**src/rtl/exc_pkg.sv**
```systemverilog
// Shared types and constants for the exception entry sequencer.
// Optional build macro: EXC_COUNT_EN (adds the accepted-exception counter).
package exc_pkg;

    // Sequencer states; encoding is exposed on the debug state port.
    typedef enum logic [2:0] {
        IDLE    = 3'd0,
        SAVE    = 3'd1,
        FETCH   = 3'd2,
        WAIT    = 3'd3,
        LOAD_PC = 3'd4
    } state_e;

    // Exception cause codes, ordered so that code-1 indexes the vector table.
    typedef enum logic [1:0] {
        CAUSE_NONE = 2'd0,
        CAUSE_OPC  = 2'd1,
        CAUSE_OVF  = 2'd2,
        CAUSE_DIV0 = 2'd3
    } cause_e;

    // Address of the opcode-exception vector byte; overflow and div0 follow it.
    localparam int unsigned VEC_BASE_DEFAULT = 253;

    // Vector byte address for a cause: opcode at base, overflow base+1, div0 base+2.
    function automatic logic [31:0] vec_addr(input logic [31:0] base, input cause_e c);
        return base + {30'd0, c} - 32'd1;
    endfunction

endpackage

```
**src/rtl/exc_priority_enc.sv**
```systemverilog
// Fixed-priority encoder of the three exception flags into a cause code.
// Opcode beats overflow beats divide-by-zero; no flag gives CAUSE_NONE.
module exc_priority_enc
    import exc_pkg::*;
(
    input  logic   flag_opcode_i,
    input  logic   flag_ovf_i,
    input  logic   flag_div0_i,
    output cause_e cause_o
);

    // Highest-priority asserted flag wins; lower ones are simply dropped.
    always_comb begin
        cause_o = CAUSE_NONE;
        if (flag_opcode_i) begin
            cause_o = CAUSE_OPC;
        end else if (flag_ovf_i) begin
            cause_o = CAUSE_OVF;
        end else if (flag_div0_i) begin
            cause_o = CAUSE_DIV0;
        end
    end

endmodule

```
**src/rtl/exception_sequencer.sv**
```systemverilog
// Exception entry sequencer for the multicycle MIPS core: saves PC-4 into EPC,
// reads the handler byte from the vector table and loads it into the PC while
// stalling the main control unit.
// Optional build macro: EXC_COUNT_EN adds exc_count, a saturating count of
// accepted exceptions.
//
// Strobe protocol: epc_wr, mem_rd and pc_wr are single-cycle pulses with their
// data (epc_data, mem_addr, pc_data) valid in the same cycle; there is no ready
// back-pressure. mem_addr stays valid from the mem_rd cycle until the byte is
// captured MEM_LATENCY cycles later. All outputs decode registered state only.
module exception_sequencer
    import exc_pkg::*;
#(
    parameter int unsigned VEC_BASE    = VEC_BASE_DEFAULT,
    parameter int unsigned MEM_LATENCY = 1
) (
    input  logic        clk,
    input  logic        reset,
    input  logic        flag_opcode,
    input  logic        flag_ovf,
    input  logic        flag_div0,
    input  logic [31:0] pc_in,
    input  logic [7:0]  mem_data,
    output logic        epc_wr,
    output logic [31:0] epc_data,
    output logic        mem_rd,
    output logic [31:0] mem_addr,
    output logic        pc_wr,
    output logic [31:0] pc_data,
    output logic        stall,
    output logic [1:0]  cause,
    output logic        exc_active,
`ifdef EXC_COUNT_EN
    output logic [7:0]  exc_count,
`endif
    output logic [2:0]  dbg_state
);

    localparam logic [2:0]  LAT      = 3'(MEM_LATENCY);
    localparam logic [31:0] VEC_BASE_W = 32'(VEC_BASE);

    state_e      state_q, state_d;
    cause_e      cause_q, cause_d;
    cause_e      enc_cause;
    logic [31:0] pc_q, pc_d;
    logic [2:0]  cnt_q, cnt_d;
    logic [7:0]  byte_q, byte_d;

    exc_priority_enc u_enc (
        .flag_opcode_i (flag_opcode),
        .flag_ovf_i    (flag_ovf),
        .flag_div0_i   (flag_div0),
        .cause_o       (enc_cause)
    );

    // State and datapath registers; reset aborts any sequence in flight.
    always_ff @(posedge clk or negedge reset) begin
        if (!reset) begin
            state_q <= IDLE;
            cause_q <= CAUSE_NONE;
            pc_q    <= 32'd0;
            cnt_q   <= 3'd0;
            byte_q  <= 8'd0;
        end else begin
            state_q <= state_d;
            cause_q <= cause_d;
            pc_q    <= pc_d;
            cnt_q   <= cnt_d;
            byte_q  <= byte_d;
        end
    end

    // Next-state logic: flags are only looked at in IDLE, so no nesting.
    always_comb begin
        state_d = state_q;
        cause_d = cause_q;
        pc_d    = pc_q;
        cnt_d   = cnt_q;
        byte_d  = byte_q;
        case (state_q)
            IDLE: begin
                if (enc_cause != CAUSE_NONE) begin
                    cause_d = enc_cause;
                    pc_d    = pc_in;
                    state_d = SAVE;
                end
            end
            SAVE:  state_d = FETCH;
            FETCH: begin
                cnt_d   = LAT;
                state_d = WAIT;
            end
            WAIT: begin
                cnt_d = cnt_q - 3'd1;
                // Counter hits zero on this edge: the byte is valid now.
                if (cnt_q <= 3'd1) begin
                    cnt_d   = 3'd0;
                    byte_d  = mem_data;
                    state_d = LOAD_PC;
                end
            end
            LOAD_PC: state_d = IDLE;
            default: state_d = IDLE;
        endcase
    end

    // Output decode from registered state; data buses are zero outside their strobe.
    always_comb begin
        epc_wr     = (state_q == SAVE);
        epc_data   = (state_q == SAVE) ? (pc_q - 32'd4) : 32'd0;
        mem_rd     = (state_q == FETCH);
        mem_addr   = (state_q == FETCH || state_q == WAIT) ? vec_addr(VEC_BASE_W, cause_q) : 32'd0;
        pc_wr      = (state_q == LOAD_PC);
        pc_data    = (state_q == LOAD_PC) ? {24'd0, byte_q} : 32'd0;
        stall      = (state_q != IDLE);
        exc_active = (state_q != IDLE);
        cause      = cause_q;
        dbg_state  = state_q;
    end

`ifdef EXC_COUNT_EN
    logic [7:0] exc_count_q;

    // Count accepted exceptions on entry to SAVE, saturating at 255.
    always_ff @(posedge clk or negedge reset) begin
        if (!reset) begin
            exc_count_q <= 8'd0;
        end else if (state_q == IDLE && enc_cause != CAUSE_NONE && exc_count_q != 8'hFF) begin
            exc_count_q <= exc_count_q + 8'd1;
        end
    end

    assign exc_count = exc_count_q;
`endif

endmodule

```
**config.mk**
```make
export PLATFORM = ihp-sg13g2
export DESIGN_NAME = exception_sequencer
export DESIGN_NICKNAME = d
export VERILOG_FILES = /design/src/rtl/exc_pkg.sv /design/src/rtl/exc_priority_enc.sv /design/src/rtl/exception_sequencer.sv
export SDC_FILE = /design/constraint.sdc
export NUM_CORES = 1
export LEC_CHECK = 0
export BUFFER_PORTS_ARGS = -buffer_cell sg13g2_buf_2
export CORE_UTILIZATION = 52
export CTS_CLUSTER_DIAMETER = 200
export DETAILED_ROUTE_END_ITERATION = 8
export GPL_ROUTABILITY_DRIVEN = 0
export GPL_TIMING_DRIVEN = 0
export PLACE_DENSITY = 0.86
export SLEW_MARGIN = 30
export SYNTH_ARGS = -nofsm -noshare
export SYNTH_HDL_FRONTEND = slang
export SYNTH_SLANG_ARGS = --single-unit
```
**constraint.sdc**
```tcl
create_clock -name clk -period 2.3 [get_ports clk]
set_clock_uncertainty 0.15 [all_clocks]
set_input_delay 0.23 -clock clk [delete_from_list [all_inputs] [get_ports clk]]
set_output_delay 0.23 -clock clk [all_outputs]
set_load 0.005 [all_outputs]
```
# [Yosys cells after proc, flatten, opt, wreduce, memory -nomap -nowiden]
# Index checks and enable logic that the tools add are counted.
[word_totals] register_bits=48 output_inout_bits=106
[classes] order_cmp=1 n_eq_ne=6 n_reduce_logical=8 n_addsub=4 muxes=11
[op_table] operator="32-bit two-way mux" n=2
[op_table] operator="32-bit by 3-bit subtractor with 32-bit output (second input constant)" n=1
[op_table] operator="3-bit case mux with 4 select lines" n=1
[op_table] operator="9-bit by 1-bit subtractor with 10-bit output (second input constant)" n=1
[op_table] operator="8-bit by 2-bit adder with 9-bit output (first input constant)" n=1
[op_table] operator="3-bit two-way mux" n=3
[op_table] operator="8-bit two-way mux" n=1
[op_table] operator="3-bit by 2-bit == test with 1-bit output (second input constant)" n=2
[op_table] operator="2-bit two-way mux" n=3
[op_table] operator="3-bit case mux with 2 select lines" n=1
[op_table] operator="2-bit AND reduction" n=3
[op_table] operator="2-bit inequality test (second input constant)" n=2
[op_table] operator="2-bit nonzero test" n=2
[op_table] operator="3-bit by 1-bit == test with 1-bit output (second input constant)" n=1
[op_table] operator="3-bit == test (second input constant)" n=1
[op_table] operator="3-bit by 1-bit less-or-equal comparator with 1-bit output (second input constant)" n=1
[op_table] operator="3-bit zero test" n=1
[op_table] operator="3-bit nonzero test" n=1
[op_table] operator="3-bit by 1-bit subtractor with 3-bit output (second input constant)" n=1
[op_table] operator="1-bit logical OR" n=1

# [Longest topological paths before layout]
# Gate-level depths: netlist of run 1.
[logic_depth] ltp_word=6 ltp_mapped=7 depth_no_buf=5

# [By module]
# Synthesis of run 1 repeated with hierarchy kept, for this count alone.
[unflattened] cells_unflattened=307 area_unflattened_um2=5103.8
[by_module_without_submodules] module="exception_sequencer" seq_area_each_um2=2351.5 cells_each=303 area_per_inst_um2=5065.7 n_inst=1
[by_module_without_submodules] module="exc_priority_enc" seq_area_each_um2=0.0 cells_each=4 area_per_inst_um2=38.1 n_inst=1

# [Worst setup path before layout of run 1]
# No wires, ideal clock.
[synth_path] path_kind="reg-to-output" from="reg pc_q[2]" to="out epc_data[31]" path_buffers=1 stages_incl_launch_ff=6 path_slack_ps=818 t_arrival_ps=1102 path_cell_list="dfrbpq_1 nor4_2 nand4_1 buf_4 or3_1 mux2_1"
[synth_via] elab_chain_len=2
[synth_lines] item="start: declaration" line_no="exception_sequencer.sv:45" rtl="logic [31:0] pc_q, pc_d;"
[synth_lines] item="start signal: assignment" line_no="exception_sequencer.sv:67" rtl="pc_q <= pc_d;"
[synth_lines] item="32-bit by 3-bit subtractor with 32-bit output" line_no="exception_sequencer.sv:110" rtl="epc_data = (state_q == SAVE) ? (pc_q - 32'd4) : 32'd0;"
[synth_lines] item="32-bit two-way mux" line_no="exception_sequencer.sv:110"
[synth_lines] item="end: declaration" line_no="exception_sequencer.sv:25" rtl="output logic [31:0] epc_data,"
# No other way between the ends.

# [Worst setup path in the final report of run 1]
[layout_path] from="reg state_q[0] (netlist: dbg_state[0])" to="out epc_data[30]"
[layout_via] elab_chain_len=2
[layout_lines] item="start: declaration" line_no="exception_sequencer.sv:42" rtl="state_e state_q, state_d;"
[layout_lines] item="start signal: assignment" line_no="exception_sequencer.sv:65" rtl="state_q <= state_d;"
[layout_lines] item="3-bit by 1-bit == test with 1-bit output" line_no="exception_sequencer.sv:110"
[layout_lines] item="32-bit two-way mux" line_no="exception_sequencer.sv:110"
# No other way between the ends.

==> results.json, run 1 <==
{
  "p_sw_mw": 1.108,
  "antenna_found_initial": 0,
  "dp_hpwl_mm": 10.61,
  "required_ns": 1.92,
  "clk_latency_ns": 0.23,
  "avgSynthCellArea_sq_um": 16.00,
  "grtUsageTotal_pct": 9.557,
  "start_util_pct": 53.25,
  "drtIter0Drc": 202,
  "ir_drop_mv": 5.023,
  "taps": 0,
  "worstMarginPinSlew_ns": 0.3335,
  "fin_nets": 554,
  "fmax_ghz": 0.4806,
  "ys_types": 34,
  "diodes": 0,
  "clk_path_buf_depth": 2,
  "die_area_sq_um": 18230,
  "ctsResizeCount": 0,
  "outcome": "finished, final reports clean",
  "cp-end-kind": "output pin",
  "drt_wl_total_mm": 12.69,
  "yosys-top-cells-area": "dfrbpq_1 45%, mux2_1 16%, buf_1 8.8%",
  "vias": 2663,
  "synth_seq_cells": 48,
  "finalCriticalPeriod_ns": 2.081,
  "synth_simple_gate_area_share_pct": 18.91,
  "wl_per_cell_um": 25.02,
  "antenna_left": 0,
  "rr_worst_depth": 6,
  "firstDrtPassIters": 7,
  "rsz0062_at_grt": "false",
  "crit_start": "dbg_state[0]",
  "setup_viol": 0,
  "synth-compound-area-share_pct": 7.326,
  "cap_violations": 0,
  "grt_max_degree": 9,
  "use_metal2_pct": 25.32,
  "r2r-end": "pc_q[17]",
  "cp.arrival_ns": 1.70,
  "drv_slew": 0,
  "cts_tree": "built",
  "yosysWarnings": 1,
  "viasPerCell": 5.252,
  "grt.busiest_layer": "Metal2",
  "clockPowerShare_pct": 8.5,
  "synth_xor_area_share_pct": 1.117,
  "drive_above_1_share_pct": 24.06,
  "power.internal_mw": 2.635,
  "mostFrequentLayoutCells": "105 x buf_2, 86 x buf_1, 48 x tielo, 48 x dfrbpq_1, 46 x mux2_1",
  "synth_comb_area_leader": "simple AND/OR/NAND/NOR gates",
  "power_density_nw_per_um2": 552.1,
  "pwr-share-comb_pct": 39.3,
  "clockRootBuffer": "buf_4",
  "rr_startpoint": "dbg_state[2]",
  "r2r_slack_ns": 0.57,
  "yosysTopAreaCellShare_pct": 45.22,
  "core_sq_um": 9765,
  "cts.sinks": 48,
  "hold_class": "in2reg",
  "critPathKind": "reg2out",
  "p_leak_nw": 223.5,
  "yosysTopAreaCell": "dfrbpq_1",
  "fp.dieW_um": 135,
  "die_y_um": 135,
  "synthMuxAreaShare_pct": 16.43,
  "startpoint_type": "register",
  "fin_crit_sh_pct": 90.46,
  "rows": 26,
  "clk_pin_slew_worst_paths_ns": 0.05,
  "grt_pass1_vias": 2741,
  "overflow": 0,
  "metal3_usage_pct": 13.99,
  "syn_area_sq_um": 5200,
  "htree_levels": 3,
  "yosys_most_used_dff": "dfrbpq_1",
  "area_growth_pct": 30.39,
  "critPathMaxFanout": 8,
  "port_buffers": 102,
  "grt_use_metal4_pct": 0.2854,
  "postCtsSetupRepairBufs": 0,
  "min_from": "pc_in[30]",
  "p_seq_share_pct": 52.2,
  "remaining_drc_errors": 0,
  "tns_ns": 0,
  "final_cells": 507,
  "synthCells": 325,
  "hold_viol_final": 0,
  "layout_commonest_cell": "buf_2",
  "grt_pass1_wl_mm": 19.03,
  "io_pins": 151,
  "placedCellCount": 497,
  "seq_area_frac_synth_pct": 45.22,
  "power.share.switching_pct": 29.60,
  "endpoint": "epc_data[30]",
  "drv_fanout": 0,
  "maxSlewHeadroom_pct": 86.70,
  "cts_buffers": 9
}
-- through the flow --
step	total power, mW	setup slack, ns	hold WS [ns]	utilization (%)	area, sq um
6_report	3.744	0.2194	0.03304	69.44	6780
5_1_grt	3.973	0.04486	0.009129	69.44	6780
4_1_cts	3.753	0.2293	0.003784	69.27	6764
3_5_place_dp	3.436	0.4717	0.1350	67.93	6633
3_3_place_gp	3.304	0.5106	0.1354	66.22	6467
2_1_floorplan	2.792	0.8184	0.1197	-	5541
-- cell usage after synthesis (2+ instances only) --
master and number:
a21oi_1 18, a22oi_1 2, and2_1 18, buf_1 63, buf_2 3, dfrbpq_1 48, inv_1 12, mux2_1 46
nand2_1 8, nand3_1 7, nand3b_1 2, nand4_1 9, nor2_1 27, nor2b_1 2, nor3_1 9, nor4_1 5
nor4_2 2, o21ai_1 20, or2_1 5, or3_1 3, xor2_1 3
-- worst min path at each step --
stage                           to  slack, ns  cells after the start
after detailed placement  cnt_q[2]       0.13                      2
final                     pc_q[30]       0.03                      2
after CTS                 cause[1]      0.004                      2
after global placement    cnt_q[2]       0.14                      2
after floorplan           cnt_q[2]       0.12                      2
after global routing       pc_q[2]      0.009                      2
-- sequential cells by signal (all words and copies together), names as in the netlist --
name	flops
byte_q	8
cause	2
cnt_q	3
dbg_state	3
pc_q	32
-- worst max-delay path: stages, from the launching register on --
cell and delay, ns:
dfrbpq_1 0.20, buf_1 0.10, buf_1 0.17, nand2b_1 0.08, or2_1 0.15, buf_1 0.11
buf_1 0.16, buf_1 0.13, buf_1 0.17, a21oi_1 0.11, buf_2 0.10
-- metal layers --
metal / wire (um) / share of wire [%]
Metal5: 0 / 0
Metal4: 496 / 3.9
Metal3: 5308 / 42
Metal2: 6880 / 54
-- power by group through the flow --
stage          registers [mW]  logic, mW  clock network, mW
6_report                 1.95       1.47              0.318
5_1_grt                  1.99       1.63              0.350
4_1_cts                  1.95       1.48              0.324
3_5_place_dp             1.96       1.48                  0
3_3_place_gp             1.94       1.36                  0
2_1_floorplan            1.88      0.910                  0
-- kinds of logic (layout without fill, tap and decap cells) --
logic type	count (synthesis)	count (layout)
AO/OA/AOI/OAI	41	41
XOR/XNOR	4	4
other	1	48
multiplexers	47	47
buffers and inverters	79	214
flip-flops	48	48
AND/OR/NAND/NOR	105	105
-- cell type report --
class	instances	area [sq um]
tie cells	48	348.4
fillers	499	2985
repair buffers	126	1109
plain buffers	67	499.0
clock buffers	9	130.6
flip-flops and latches	48	2351
multi-input cells	197	2277
inverters	12	65.32
-- repair_timing --
item	in CTS	in global routing
hold buffers	0	1
hold endpoints to repair	0	1
endpoints found under the setup margin	0	0
(Power assumes the default switching activity.)
==> run 2, diff against run 1 <==
Settings changed: ABC_AREA set to 1, CORE_UTILIZATION 52 to 51, SLEW_MARGIN 30 to not set.
==> results.json, run 2 <==
{
  "syn_area_sq_um": 4892,
  "final_util_pct": 70.46,
  "drv_slew": 0,
  "largest_reg_flops": 32,
  "ir_drop_mv": 5.111,
  "start_util_pct": 53.12,
  "io_pins": 151,
  "grt_pass1_vias": 2582,
  "reg_top3": "pc_q: 32 flops, byte_q: 8 flops",
  "clk_path_buf_depth": 2,
  "antenna_found_initial": 0,
  "tns_ns": 0,
  "holdWs_ns": 0.02027,
  "cts_buffers": 9,
  "maxSlewHeadroom_pct": 86.41,
  "die_area_sq_um": 17670,
  "worstMarginPinSlew_ns": 0.3408,
  "dp_hpwl_mm": 10.43,
  "area_growth_pct": 32.64,
  "top_register": "pc_q",
  "outcome": "finished, final reports clean",
  "cap_violations": 0,
  "htree_levels": 3,
  "cts.sinks": 48,
  "clk_latency_ns": 0.24,
  "yosys-top-cells-area": "dfrbpq_1 48%, mux2_1 10%, buf_1 9.5%",
  "grtUsageTotal_pct": 9.630,
  "die_y_um": 132.9,
  "seq_area_frac_synth_pct": 48.07,
  "fin_crit_sh_pct": 93.02,
  "taps": 0,
  "core_sq_um": 9208,
  "cp.arrival_ns": 1.76,
  "remaining_drc_errors": 0,
  "setup_viol": 0,
  "hold_class": "in2reg",
  "grt_pass1_wl_mm": 18.35,
  "overflow": 0,
  "rsz0062_at_grt": "false",
  "cts_tree": "built",
  "rows": 25,
  "dp_worst_setup_slack_ns": 0.2406,
  "firstDrtPassIters": 4,
  "cp-end-kind": "output pin",
  "yosysTopAreaCell": "dfrbpq_1",
  "hold_viol_final": 0,
  "setup_slack_ns": 0.1606,
  "p_total_mw": 3.629,
  "synth_common_cells": "64 x buf_1, 48 x dfrbpq_1, 42 x nand2_1",
  "mostFrequentLayoutCells": "102 x buf_2, 85 x buf_1, 48 x tielo, 48 x dfrbpq_1, 42 x nand2_1",
  "drt_wl_total_mm": 12.55,
  "fillCellCount": 457,
  "ys_types": 23,
  "finalCriticalPeriod_ns": 2.139,
  "fin_nets": 561,
  "required_ns": 1.92,
  "power_density_nw_per_um2": 559.3,
  "p_leak_nw": 206.2,
  "vias": 2637,
  "startpoint_type": "register",
  "worstPathCellList": "nor2_2 > nand4_1 > nor3_2 > nand4_1 > buf_4 > nor3_2 > nand3_1 > nor2b_1 > nor2_2 > buf_2",
  "diodes": 0,
  "critPathMaxFanout": 7,
  "viasPerCell": 5.130,
  "grt_max_degree": 9,
  "yosysMostFrequentCell": "buf_1",
  "avgSynthCellArea_sq_um": 14.73,
  "port_buffers": 102,
  "fp.dieW_um": 132.9,
  "drive_above_1_share_pct": 22.96,
  "clockRootBuffer": "buf_4",
  "synthCells": 332,
  "wl_per_cell_um": 24.42,
  "synth_seq_cells": 48,
  "drv_fanout": 0,
  "clk_pin_slew_worst_paths_ns": 0.05,
  "yosysWarnings": 1,
  "antenna_left": 0,
  "critPathSlowestCell": "dfrbpq_1",
  "drtIter0Drc": 186,
  "yosys_most_used_dff": "dfrbpq_1",
  "yosysTopAreaCellShare_pct": 48.07,
  "crit_path_max_incr_delay_ns": 0.23,
  "critPathKind": "reg2out",
  "fmax_ghz": 0.4674,
  "layout_commonest_cell": "buf_2"
}
run 2: worst max-delay path, delay by kind of cell (launching register included):
kind / cells / cell delay, ns
buffers and inverters: 2 / 0.20
flip-flops: 1 / 0.23
AND/OR/NAND/NOR: 8 / 1.07
run 2: kinds of logic (layout without fill, tap and decap cells):
kind of cell / after synthesis / count (layout) / share of synthesized area [%]
other: 1 / 48 / 0.1484
multiplexers: 29 / 29 / 10.79
AO/OA/AOI/OAI: 47 / 47 / 8.789
flip-flops: 48 / 48 / 48.07
AND/OR/NAND/NOR: 111 / 111 / 18.92
XOR/XNOR: 1 / 1 / 0.2967
buffers and inverters: 95 / 230 / 12.98
run 2: worst paths after layout:
path                                     end         start  depth (start not counted)  slack [ns]
worst min register to register      cnt_q[2]      cnt_q[2]                          2        0.13
max in group asynchronous           pc_q[18]         reset                          3        1.46
worst max register to register      pc_q[15]  dbg_state[2]                          9        0.62
worst max-delay path            epc_data[31]       pc_q[2]                         10        0.16
worst min-delay path                pc_q[22]     pc_in[22]                          3        0.02
min in group asynchronous            pc_q[1]         reset                          2        0.22
run 2: layout make-up:
class,instances,area [sq um],share of cell area (%)
clock buffers,9,130.6,2.013
multi-input cells,188,1898,29.25
inverters,31,170.6,2.629
plain buffers,64,464.5,7.159
tie cells,48,348.4,5.369
flip-flops and latches,48,2351,36.24
repair buffers,126,1125,17.34
run 2: stage by stage:
step,cells,instance area [sq um]
finish,514,6488
detailed placement,499,6289
floorplan,379,5233
global route,514,6488
global placement,481,6158
CTS,511,6457
run 2: timing repair:
action                                  CTS  global route
resized for setup                         0             0
hold endpoints to repair                  1             1
setup buffers                             2             2
pin swaps                                 1             1
endpoints found under the setup margin    2             5
hold buffers                              1             1
run 2: power by group:
group	total [mW]	internal [mW]	switching [mW]
clock network	0.323	0.144	0.179
registers	1.88	1.69	0.189
logic	1.43	0.737	0.693
total	3.63	2.57	1.06
run 2: per-layer routing:
| layer | GRT usage [%] | routed length [um] | vias up |
|---|---|---|---|
| Metal4 | 0.2936 | 434 | 4 |
| Metal2 | 26.96 | 7172 | 1152 |
| Metal5 | 0 | 41 | - |
| Metal3 | 13.08 | 4905 | 95 |
| Metal1 | - | - | 1386 |
==> run 3, diff against run 2 <==
--- a/config.mk
+++ b/config.mk
@@ -9,5 +9,5 @@
 export BUFFER_PORTS_ARGS = -buffer_cell sg13g2_buf_2
 export CORE_UTILIZATION = 51
-export CTS_CLUSTER_DIAMETER = 200
+export CTS_CLUSTER_DIAMETER = 150
 export DETAILED_ROUTE_END_ITERATION = 8
 export GPL_ROUTABILITY_DRIVEN = 0
==> constraint.sdc (replaced) <==
create_clock -name clk -period 2.3 [get_ports clk]
set_clock_uncertainty 0.15 [all_clocks]
set_input_delay 0.345 -clock clk [delete_from_list [all_inputs] [get_ports clk]]
set_output_delay 0.345 -clock clk [all_outputs]
set_load 0.005 [all_outputs]
==> results.json, run 3 (synthesized netlist as in run 2, its figures left out) <==
{
  "largest_reg_flops": 32,
  "crit_path_max_incr_delay_ns": 0.21,
  "rows": 25,
  "htree_levels": 3,
  "remaining_drc_errors": 0,
  "fin_nets": 563,
  "power_density_nw_per_um2": 560.8,
  "clk_pin_slew_worst_paths_ns": 0.05,
  "drtIter0Drc": 205,
  "vias": 2654,
  "diodes": 0,
  "p_leak_nw": 205.2,
  "cp.arrival_ns": 1.71,
  "clockRootBuffer": "buf_4",
  "critPathSlowestCell": "dfrbpq_2",
  "setup_viol": 0,
  "overflow": 0,
  "hold-path-cell-count": 2,
  "reg_top3": "pc_q: 32 flops, byte_q: 8 flops",
  "layout_commonest_cell": "buf_2",
  "required_ns": 1.80,
  "dp_hpwl_mm": 10.43,
  "die_area_sq_um": 17670,
  "hold_class": "in2reg",
  "r2r-end": "pc_q[15]",
  "fin_crit_sh_pct": 96.04,
  "worstMarginPinSlew_ns": 0.3564,
  "start_util_pct": 53.12,
  "cts_tree": "built",
  "setup_slack_ns": 0.09115,
  "antenna_found_initial": 0,
  "core_sq_um": 9208,
  "p_total_mw": 3.650,
  "drv_slew": 0,
  "tns_ns": 0,
  "ir_drop_mv": 5.130,
  "final_area_sq_um": 6508,
  "top_register": "pc_q",
  "multiInputGateArea_sq_um": 1901,
  "cp-end-kind": "output pin",
  "taps": 0,
  "holdPathEnd": "cause[1]",
  "hold_buffers": 0,
  "grt_max_degree": 9,
  "startpoint_type": "register",
  "maxSlewHeadroom_pct": 85.79,
  "fmax_ghz": 0.4527,
  "drv_fanout": 0,
  "r2r_slack_ns": 0.62,
  "grt_pass1_wl_mm": 18.26,
  "worstPathCellList": "nor2_2 > nand4_1 > nor3_2 > nand4_1 > buf_4 > nor3_2 > buf_8 > nand3_1 > nor2b_1 > nor2_2 > buf_2",
  "fillCellCount": 457,
  "finalCriticalPeriod_ns": 2.209,
  "min_from": "flag_opcode",
  "clk_path_buf_depth": 2,
  "outcome": "finished, final reports clean",
  "drt_wl_total_mm": 12.62,
  "port_buffers": 102,
  "cap_violations": 0,
  "grtUsageTotal_pct": 9.590,
  "die_y_um": 132.9,
  "clk_latency_ns": 0.23,
  "critPathKind": "reg2out",
  "firstDrtPassIters": 4,
  "hold_viol_final": 0,
  "cts.sinks": 48,
  "dp_worst_setup_slack_ns": 0.1256,
  "rr_worst_depth": 9,
  "crit_start": "pc_q[3]",
  "antenna_left": 0,
  "regArea_sq_um": 2355,
  "grt_pass1_vias": 2570,
  "area_growth_pct": 33.05,
  "holdWs_ns": 0.1177,
  "critPathMaxFanout": 7,
  "cts_buffers": 9,
  "mostFrequentLayoutCells": "102 x buf_2, 88 x buf_1, 48 x tielo",
  "drive_above_1_share_pct": 23.64,
  "viasPerCell": 5.143,
  "dpl-instance-area_sq_um": 6289,
  "fp.dieW_um": 132.9,
  "io_pins": 151,
  "rr_startpoint": "dbg_state[2]",
  "wl_per_cell_um": 24.45
}
==> run 3: changes by cell type in the layout (fill, tap and decap cells not counted) <==
cell	before	now
buf_1	85	88
buf_8	0	1
dfrbpq_1	48	46
dfrbpq_2	0	2
dlygate4sd3_1	2	0
nor2_1	26	25
nor2_2	2	3
==> run 3: worst max-delay path: cells and delay by family, from the launching register on <==
kind | cells | cell delay, ns
DFF | 1 | 0.21
buffers and inverters | 3 | 0.32
and+or+nand+nor | 8 | 0.93
==> run 3: cell type report <==
type / count / share of cell area [%]
Sequential cell: 48 / 36.19
Multi-Input combinational cell: 188 / 29.22
Timing Repair Buffer: 128 / 17.48
Buffer: 64 / 7.137
Tie cell: 48 / 5.353
Inverter: 31 / 2.621
Clock buffer: 9 / 2.007
==> run 3: how the worst max path moves through the flow <==
| stage | end | slack, ns | cells past startpoint |
|---|---|---|---|
| after floorplan | epc_data[31] | 0.57 | 8 |
| after global placement | epc_data[31] | 0.17 | 9 |
| after detailed placement | epc_data[31] | 0.13 | 9 |
| after CTS | epc_data[31] | 0.02 | 10 |
| after global routing | epc_data[31] | -0.01 | 11 |
| final | epc_data[31] | 0.09 | 11 |
==> run 3: timing repair <==
action / 4_1_cts / 5_1_grt
gates resized for setup: 0 / 3
pin swaps: 1 / 5
setup buffers: 2 / 6
endpoints found under the setup margin: 11 / 15
==> run 3: routing by layer <==
layer,routed length [um],track usage [%],vias up
Metal5,49,0,-
Metal3,4948,13.02,87
Metal2,7204,26.86,1174
Metal4,412,0.2936,6
Metal1,-,-,1387
==> run 3: power breakdown <==
group | switching, mW | total, mW | internal, mW
clock network | 0.180 | 0.324 | 0.144
registers | 0.186 | 1.88 | 1.69
logic | 0.707 | 1.45 | 0.743
==> run 3: through the flow <==
step | util, % | std cells
2_1_floorplan | - | 379
3_3_place_gp | 66.88 | 481
3_5_place_dp | 68.30 | 499
4_1_cts | 69.95 | 510
5_1_grt | 70.68 | 516
6_report | 70.68 | 516
